$ cat src/rtl/iic_arbiter_if.sv
// Bundle between the requesters, the arbiter and the IIC_module engine.
// master: the arbiter (drives responses to requesters and commands to the engine).
// slave:  the surroundings (requesters plus engine).
`timescale 1ns/1ps
interface iic_arbiter_if #(
    parameter int N_REQ = 4
);
    logic [2*N_REQ-1:0] req_call;
    logic [8*N_REQ-1:0] req_addr;
    logic [8*N_REQ-1:0] req_wdata;
    logic [N_REQ-1:0]   resp_done;
    logic [N_REQ-1:0]   resp_err;
    logic [7:0]         resp_rdata;
    logic [N_REQ-1:0]   grant;
    logic [1:0]         m_call;
    logic [7:0]         m_addr;
    logic [7:0]         m_wdata;
    logic [7:0]         m_rdata;
    logic               m_done;

    modport master (
        input  req_call, req_addr, req_wdata, m_rdata, m_done,
        output resp_done, resp_err, resp_rdata, grant, m_call, m_addr, m_wdata
    );

    modport slave (
        output req_call, req_addr, req_wdata, m_rdata, m_done,
        input  resp_done, resp_err, resp_rdata, grant, m_call, m_addr, m_wdata
    );
endinterface

$ cat src/rtl/iic_arbiter.sv
// Round-robin arbiter sharing one IIC_module byte engine between N_REQ requesters.
// Holds the engine call until done (or watchdog abort), then forces one idle cycle.
//
// state | meaning
// IDLE  | no owner; search pending requesters from ptr upward and latch the winner
// BUSY  | engine call driven for the owner; watchdog counting down
// GAP   | one cycle with call and grant low so the engine returns to idle
`timescale 1ns/1ps
module iic_arbiter #(
    parameter int N_REQ       = 4,
    parameter int TIMEOUT_CYC = 2_000_000
) (
    input  logic           clk,
    input  logic           rst_n,
    iic_arbiter_if.master  bus
);
    localparam int PTR_W = (N_REQ > 1) ? $clog2(N_REQ) : 1;
    localparam int CNT_W = $clog2(TIMEOUT_CYC);

    typedef enum logic [1:0] {IDLE, BUSY, GAP} state_t;

    state_t            state;
    logic [PTR_W-1:0]  ptr;
    logic [PTR_W-1:0]  owner;
    logic [PTR_W-1:0]  owner_next;
    logic [PTR_W-1:0]  pick_idx;
    logic              pick_valid;
    logic [N_REQ-1:0]  pending;
    logic [1:0]        pick_call;
    logic [7:0]        pick_addr;
    logic [7:0]        pick_wdata;
    logic [CNT_W-1:0]  wdog;
    logic              cmd_rd;

    // A requester is pending whenever either of its call bits is set.
    always_comb begin
        pending = '0;
        for (int k = 0; k < N_REQ; k++) begin
            pending[k] = |bus.req_call[2*k +: 2];
        end
    end

    // First pending requester searching upward from ptr with wrap-around.
    always_comb begin
        int cand;
        pick_valid = 1'b0;
        pick_idx   = '0;
        cand       = 0;
        for (int i = 0; i < N_REQ; i++) begin
            cand = int'(ptr) + i;
            if (cand >= N_REQ) begin
                cand = cand - N_REQ;
            end
            if (!pick_valid && pending[cand]) begin
                pick_valid = 1'b1;
                pick_idx   = PTR_W'(cand);
            end
        end
    end

    // Fields of the winning requester, plus the pointer value after the current owner.
    always_comb begin
        pick_call  = bus.req_call[2*pick_idx +: 2];
        pick_addr  = bus.req_addr[8*pick_idx +: 8];
        pick_wdata = bus.req_wdata[8*pick_idx +: 8];
        owner_next = (int'(owner) == N_REQ - 1) ? '0 : owner + 1'b1;
    end

    // Arbitration FSM; every output is a register. m_done wins over the last watchdog count.
    always_ff @(posedge clk or negedge rst_n) begin
        if (!rst_n) begin
            state          <= IDLE;
            ptr            <= '0;
            owner          <= '0;
            wdog           <= '0;
            cmd_rd         <= 1'b0;
            bus.grant      <= '0;
            bus.m_call     <= 2'b00;
            bus.m_addr     <= '0;
            bus.m_wdata    <= '0;
            bus.resp_rdata <= '0;
            bus.resp_done  <= '0;
            bus.resp_err   <= '0;
        end else begin
            bus.resp_done <= '0;
            bus.resp_err  <= '0;
            case (state)
                IDLE: begin
                    if (pick_valid) begin
                        owner       <= pick_idx;
                        bus.grant   <= N_REQ'(1) << pick_idx;
                        bus.m_addr  <= pick_addr;
                        bus.m_wdata <= pick_wdata;
                        // call = 11 is treated as a write
                        bus.m_call  <= pick_call[1] ? 2'b10 : 2'b01;
                        cmd_rd      <= ~pick_call[1];
                        wdog        <= CNT_W'(TIMEOUT_CYC - 1);
                        state       <= BUSY;
                    end
                end
                BUSY: begin
                    if (bus.m_done) begin
                        if (cmd_rd) begin
                            bus.resp_rdata <= bus.m_rdata;
                        end
                        bus.resp_done <= bus.grant;
                        bus.grant     <= '0;
                        bus.m_call    <= 2'b00;
                        ptr           <= owner_next;
                        wdog          <= '0;
                        state         <= GAP;
                    end else if (wdog == '0) begin
                        bus.resp_done <= bus.grant;
                        bus.resp_err  <= bus.grant;
                        bus.grant     <= '0;
                        bus.m_call    <= 2'b00;
                        ptr           <= owner_next;
                        state         <= GAP;
                    end else begin
                        wdog <= wdog - 1'b1;
                    end
                end
                GAP: begin
                    state <= IDLE;
                end
                default: begin
                    state      <= IDLE;
                    bus.grant  <= '0;
                    bus.m_call <= 2'b00;
                end
            endcase
        end
    end
endmodule

$ cat src/flat_wrapper.sv
// flat-port wrapper written by rule: the top's interface ports become plain ports
module iic_arbiter_flat 
#(
    parameter int N_REQ       = 4,
    parameter int TIMEOUT_CYC = 2_000_000
)
  (clk, rst_n, bus_req_call, bus_req_addr, bus_req_wdata, bus_m_rdata, bus_m_done, bus_resp_done, bus_resp_err, bus_resp_rdata, bus_grant, bus_m_call, bus_m_addr, bus_m_wdata);
  iic_arbiter_if #(.N_REQ(N_REQ)) bus_i ();
  input  logic clk;
  input  logic rst_n;
  input wire logic [$bits(bus_i.req_call)-1:0] bus_req_call;
  input wire logic [$bits(bus_i.req_addr)-1:0] bus_req_addr;
  input wire logic [$bits(bus_i.req_wdata)-1:0] bus_req_wdata;
  input wire logic [$bits(bus_i.m_rdata)-1:0] bus_m_rdata;
  input wire logic [$bits(bus_i.m_done)-1:0] bus_m_done;
  output wire logic [$bits(bus_i.resp_done)-1:0] bus_resp_done;
  output wire logic [$bits(bus_i.resp_err)-1:0] bus_resp_err;
  output wire logic [$bits(bus_i.resp_rdata)-1:0] bus_resp_rdata;
  output wire logic [$bits(bus_i.grant)-1:0] bus_grant;
  output wire logic [$bits(bus_i.m_call)-1:0] bus_m_call;
  output wire logic [$bits(bus_i.m_addr)-1:0] bus_m_addr;
  output wire logic [$bits(bus_i.m_wdata)-1:0] bus_m_wdata;
  assign bus_i.req_call = bus_req_call;
  assign bus_i.req_addr = bus_req_addr;
  assign bus_i.req_wdata = bus_req_wdata;
  assign bus_i.m_rdata = bus_m_rdata;
  assign bus_i.m_done = bus_m_done;
  assign bus_resp_done = bus_i.resp_done;
  assign bus_resp_err = bus_i.resp_err;
  assign bus_resp_rdata = bus_i.resp_rdata;
  assign bus_grant = bus_i.grant;
  assign bus_m_call = bus_i.m_call;
  assign bus_m_addr = bus_i.m_addr;
  assign bus_m_wdata = bus_i.m_wdata;
  iic_arbiter #(.N_REQ(N_REQ), .TIMEOUT_CYC(TIMEOUT_CYC)) u_core (.clk(clk), .rst_n(rst_n), .bus(bus_i));
endmodule
$ cat config.mk
export PLATFORM = asap7
export DESIGN_NAME = iic_arbiter_flat
export DESIGN_NICKNAME = d
export VERILOG_FILES = /design/src/rtl/iic_arbiter_if.sv /design/src/rtl/iic_arbiter.sv /design/src/flat_wrapper.sv
export SDC_FILE = /design/constraint.sdc
export NUM_CORES = 1
export LEC_CHECK = 0
export ABC_AREA = 1
export ABC_CLOCK_PERIOD_IN_PS = 508
export BUFFER_PORTS_ARGS = -buffer_cell BUFx2_ASAP7_75t_R
export CAP_MARGIN = 30
export CELL_PAD_IN_SITES_DETAIL_PLACEMENT = 2
export CELL_PAD_IN_SITES_GLOBAL_PLACEMENT = 2
export CORE_UTILIZATION = 39
export CORNER = TC
export DETAILED_ROUTE_END_ITERATION = 10
export PLACE_DENSITY = 0.93
export SLEW_MARGIN = 30
export SYNTH_ARGS = -nofsm -noshare
export SYNTH_HDL_FRONTEND = slang
export SYNTH_SLANG_ARGS = --single-unit
$ cat constraint.sdc
# times in ps, capacitances in fF
create_clock -name clk -period 508 [get_ports clk]
set_input_delay 25.4 -clock clk [delete_from_list [all_inputs] [get_ports clk]]
set_output_delay 25.4 -clock clk [all_outputs]
set_load 1 [all_outputs]
==> metrics, run 1 <==
cell total after placement=805; Worst-Skew Late Latency=65 ps; CP Max Fanout=35; M3 Use GR=0.207; ant diodes=0; final hold violations=0; clock-pin transition on the worst setup and hold timing paths=24 ps; Area Growth Syn to Fin=22.3%; aggregate global routing overflow=0; pwr dens=14700 nW/um^2; post-layout min period=424 ps; CP required=564 ps; max_slew headroom=0.458; Root Driver=BUFx4; WL final=1.82 mm; CTS tree=done; Vias=5402; Tot GR Track Use=0.0952; CP cell instances=BUFx3, XOR2x2, OAI21x1, NAND2x2, OAI21x1, BUFx3, NAND3x1, AOI21x1, NOR2x1, AOI21x1; Rows=49; Slew @ Worst Pin=173 ps; CP endpoint kind=flop; vias in the first global route=5644; Setup Total Neg Slack=0 ps; CTS buffer count=9; largest net degree at the start of global routing=39; Syn Area/Cell=0.132 sq um; Yosys warning total=1; Leak Pwr=56.5 nW; Routed M2 length=680 um; Hold Path Sink=u_core.bus.m_wdata[1]; crit path kind=flop to flop; CP max-delay cell=DFFASRHQNx1; WL M4=96 um; crit share post-route=0.836; ANT nets after route=0; Hold Startpoint=bus_req_wdata[17]; Synth Register Bits=66; GR Layer Usage M2=0.196; Max Freq=2.36 GHz; HP Class=input port to flop; grt peak-use layer=M3; Boundary Pins=121; Reg-to-Reg Start=u_core.ptr[0]; clk_skew=5.81 ps; Via density=6.44; final slew viol count=0; Placer Congestion=0.550; crit path DAT=480 ps; post_cts resized=0; post-synthesis sequential area ratio=0.352; Synth area leaders=DFFASRHQNx1 35%, AOI21x1 11%, NOR2x1 9.5%; setup slack, reg-to-reg=84 ps; RSZ-0062 raised after global routing=no; Horiz. Die Dim=15.5 um; drt drc=0; Worst R2R Path Depth=10; Worst Hold Path Cells=5; Die Span Y=15.5 um; mapped cell area=71.0 sq um; First-pass DRT Iterations=2; Main synth FF type=DFFASRHQNx1; final setup fails=0; Port Buf Inserts=120; Synth cell types=29; share of layout cells above drive strength 1=0.289; FF+latch area=25.0 sq um; Post-DP HPWL=1.37 mm; M4 usage=0.0222; Starting Density=0.399; DRT iter0 DRCs=68; global-route wire length before repair=2.94 mm; CTS Sinks=66; wire per inst=2.17 um; deepest clock path buffer count=2; area of the multi-input gates=40.1 sq um; Total Nets Final=820; Synth area leader=DFFASRHQNx1; die footprint=240 sq um; final cell count without fillers=839; Mapped Cells=538; CP peak stage delay=83 ps; fill count=1229; Async S/R FF share, synth=1.00; max-cap viol count=0; core area=178 sq um; CP startpoint kind=flop; htree depth=3; M3 routed WL=958 um; Worst R2R End=u_core.bus.m_addr[2]; area share of the largest cell type after synthesis=0.352; status=completed; maximum VDD drop=0.00717 V
per-stage QoR:
| step | instance area (sq um) | hold WS, ps | setup slack [ps] | utilization | total power, mW |
|---|---|---|---|---|---|
| detailed placement | 83.8 | 50.9 | 91.6 | 0.471 | 1.17 |
| global placement | 83.8 | 50.4 | 106 | 0.471 | 1.14 |
| finish | 86.8 | 2.30 | 83.5 | 0.488 | 1.28 |
| floorplan | 73.8 | 4.24 | 155 | - | 1.06 |
| CTS | 86.8 | 1.79 | 90.3 | 0.488 | 1.28 |
| global route | 86.8 | 0.707 | 66.4 | 0.488 | 1.34 |
report_power, final:
| group | total, mW | internal [mW] | switching (mW) | leakage (nW) |
|---|---|---|---|---|
| Clock | 0.109 | 0.0513 | 0.0574 | 2.00 |
| Combinational | 0.896 | 0.317 | 0.580 | 43.4 |
| Sequential | 0.270 | 0.223 | 0.0474 | 11.2 |
area by class of cell:
cell class / instances / share of cell area
clock buffers: 11 / 0.0153
flip-flops and latches: 66 / 0.288
multi-input cells: 373 / 0.462
repair buffers: 148 / 0.128
inverters: 73 / 0.0373
tie cells: 66 / 0.0332
well taps: 98 / 0.0329
clock inverters: 4 / 0.00336
critical path, delay by kind of cell, from the launching register on:
family / cells / cell delay (ps)
XOR/XNOR: 1 / 47
flip-flops: 1 / 83
AND/OR/NAND/NOR: 3 / 90
AO/OA/AOI/OAI: 4 / 64
buffers and inverters: 2 / 105
worst max path at each step:
stage	from	to	slack, ps	depth (start not counted)
global route	u_core.ptr[0]	u_core.bus.m_addr[0]	66	12
CTS	u_core.ptr[0]	u_core.bus.m_addr[0]	90	12
finish	u_core.ptr[0]	u_core.bus.m_addr[2]	84	10
floorplan	u_core.wdog[0]	u_core.wdog[15]	155	10
global placement	u_core.ptr[0]	u_core.cmd_rd	106	10
detailed placement	u_core.ptr[0]	u_core.bus.m_addr[0]	92	12
sequential cells by signal (all words and copies together) (netlist names):
name and flops:
u_core.bus.resp_done 4, u_core.bus.m_call 2, u_core.bus.grant 4, u_core.bus.m_wdata 8, u_core.bus.m_addr 8, u_core.cmd_rd 1
u_core.bus.resp_err 4, u_core.ptr 2, u_core.bus.resp_rdata 8, u_core.state 2, u_core.owner 2, u_core.wdog 21
metal layers:
metal / vias up / part of all wire
M2: 3036 / 0.37
M1: 2058 / -
M4: 75 / 0.053
M6: 0 / 0
M5: 0 / 0.048
M3: 233 / 0.53
M7: - / 0
cells in the mapped netlist, types with 2 or more instances:
cell type / instances
NOR2x2: 2
BUFx4f: 4
AO21x1: 26
XOR2x2: 9
INVx1: 70
BUFx4: 2
AOI21x1: 68
NAND3x1: 38
OAI21x1: 30
AND3x1: 6
INVx2: 3
NAND2x2: 3
XNOR2x2: 3
BUFx2: 7
DFFASRHQNx1: 66
BUFx3: 8
AND2x2: 19
OA21x2: 11
OR3x1: 7
NAND2x1: 61
AND4x1: 4
NOR2x1: 77
BUFx6f: 3
OAI22x1: 6
logic make-up (layout without fill, tap and decap cells):
group,after synthesis,after routing,share of synthesized area
XOR/XNOR,12,12,0.0271
other,1,66,0.000616
AO/OA/AOI/OAI,142,142,0.223
buffers and inverters,98,236,0.0819
AND/OR/NAND/NOR,219,219,0.315
flip-flops,66,66,0.352
timing repair:
| item | 4_1_cts | 5_1_grt |
|---|---|---|
| hold endpoints to repair | 47 | 0 |
| hold buffers | 19 | 0 |
| setup buffers | 0 | 0 |
layout by cell type (no fill, tap or decap):
master	instances
NAND2x2	3
AOI21x1	68
AND4x1	4
NOR2x1	77
BUFx2	139
BUFx10	2
AND2x2	19
BUFx4	9
BUFx3	6
TIEHIx1	66
NAND3x1	38
OR2x2	1
AO22x1	1
NAND2x1	61
NOR2x2	2
NOR3x1	1
OAI21x1	30
OR3x1	7
XNOR2x2	3
AND3x1	6
OA21x2	11
INVx2	3
AO21x1	26
XOR2x2	9
OAI22x1	6
BUFx6f	3
DFFASRHQNx1	66
INVx3	4
INVx1	70
No activity file was read; power rests on OpenSTA's default activity.
==> inputs of run 2 (changes only) <==
- ABC_CLOCK_PERIOD_IN_PS: 508 -> 344
- CORE_UTILIZATION: 39 -> 32
- PLACE_DENSITY: 0.93 -> 0.83
- clock period: 508 -> 344 ps (I/O delays scaled with it)
==> metrics, run 2 (synthesized netlist as in run 1, its figures left out) <==
setup ws final=-35.1 ps; CP Max Fanout=20; Worst Hold Path Cells=5; Post-DP HPWL=1.52 mm; Rows=54; HP Class=input port to flop; Biggest register=u_core.wdog; Tot GR Track Use=0.104; Via density=6.44; CP startpoint kind=flop; Reg power frac=0.165; drt drc=0; clk_skew=4.30 ps; CTS tree=done; most frequent cells in the layout=205 x BUFx2, 75 x NOR2x1, 68 x AOI21x1; Setup Total Neg Slack=-571 ps; final cell count without fillers=979; Worst-Skew Late Latency=64 ps; max-cap viol count=0; Leak Pwr=75.8 nW; Vias=6305; Worst R2R Path Depth=13; switching share of power=0.505; CP endpoint kind=flop; Port Buf Inserts=120; placed cell area=89.2 sq um; commonest non-fill, non-tap cell in the layout=BUFx2; Logic pwr share=0.761; WL final=2.51 mm; ant diodes=0; final slew viol count=0; clock-pin transition on the worst setup and hold timing paths=25 ps; Area Growth Syn to Fin=42.2%; largest net degree at the start of global routing=33; Die Span Y=16.9 um; global-route wire length before repair=3.66 mm; ANT nets after route=0; status=finished with violations; core area=217 sq um; crit share post-route=1.10; Total Nets Final=949; crit path DAT=426 ps; Clk pwr share=0.073; Starting Density=0.328; violated checks=negative setup slack; cell total after placement=860; pwr dens=23300 nW/um^2; Slew @ Worst Pin=114 ps; worst slack at placement=-15.3 ps; First-pass DRT Iterations=4; Root Driver=BUFx4; final setup fails=28; maximum VDD drop=0.00647 V; post-layout min period=379 ps; deepest clock path buffer count=2; RSZ-0062 raised after global routing=yes; Boundary Pins=121; P_sw=1.19 mW; Max Freq=2.64 GHz; Horiz. Die Dim=16.9 um; CTS buffer count=9; Largest register FFs=21; CTS Sinks=66; max_slew headroom=0.643; share of layout cells above drive strength 1=0.413; aggregate global routing overflow=0; htree depth=3; wire per inst=2.57 um; P_int=1.16 mW; DRT iter0 DRCs=94; final hold violations=0; CP required=390 ps; cell area after layout=101 sq um; die footprint=285 sq um; Placer Congestion=0.567; vias in the first global route=6423; crit path kind=flop to flop
## run 2: final timing paths
| check | startpoint | endpoint | slack (ps) |
|---|---|---|---|
| worst max-delay path | u_core.ptr[0] | u_core.bus.m_call[0] | -35 |
| worst min-delay path | bus_req_addr[24] | u_core.bus.m_addr[0] | 4 |
| worst max register to register | u_core.ptr[0] | u_core.bus.m_call[0] | -35 |
| worst min register to register | u_core.wdog[10] | u_core.wdog[10] | 59 |
| max in group asynchronous | rst_n | u_core.bus.resp_done[3] | 247 |
| min in group asynchronous | rst_n | u_core.wdog[13] | 10 |
## run 2: routing by layer
layer | routed length, um | vias to the layer above | track usage | share of wire
M5 | 87 | 0 | 0.0316 | 0.035
M4 | 175 | 76 | 0.0247 | 0.070
M7 | 0 | - | 0 | 0
M2 | 872 | 3589 | 0.204 | 0.35
M6 | 0 | 0 | 0 | 0
M3 | 1380 | 325 | 0.239 | 0.55
M1 | - | 2315 | - | -
## run 2: power by group through the flow
stage	Sequential (mW)	Combinational [mW]	Clock, mW
2_1_floorplan	0.387	1.19	0
4_1_cts	0.387	1.63	0.171
3_5_place_dp	0.393	1.53	0
5_1_grt	0.394	1.85	0.180
6_report	0.389	1.79	0.173
3_3_place_gp	0.391	1.49	0
## run 2: metrics by stage
step                 util  total power, mW  hold slack [ps]
CTS                 0.453             2.19           0.0464
global route        0.466             2.43             1.43
floorplan               -             1.57            -3.96
detailed placement  0.412             1.92             42.7
finish              0.466             2.35             3.73
global placement    0.412             1.89             42.8
## run 2: worst max-delay path, cell delays in order, from the launching register on
cell         delay, ps
DFFASRHQNx1         79
BUFx6f              32
BUFx6f              21
AOI21x1             21
OAI21x1             20
NAND2x2             20
BUFx6f              21
AOI21x1             13
NAND2x2             22
BUFx24              33
AOI21x1             16
OAI21x1             17
NAND2x1             16
OAI21x1             17
## run 2: final cells by class
| class | count | area, sq um |
|---|---|---|
| Sequential cell | 66 | 25.0 |
| Tap cell | 108 | 3.15 |
| Fill cell | 1444 | 116 |
| Clock buffer | 13 | 1.47 |
| Clock inverter | 3 | 0.248 |
| Tie cell | 66 | 2.89 |
| Inverter | 73 | 3.32 |
| Multi-Input combinational cell | 373 | 41.0 |
| Timing Repair Buffer | 277 | 23.8 |
## run 2: what timing repair did
action / in CTS / in global routing
cloned: 3 / 3
hold buffers: 82 / 1
resized for setup: 16 / 37
endpoints found under the hold margin: 62 / 1
endpoints found under the setup margin: 23 / 47
pin swaps: 9 / 8
setup buffers: 5 / 9
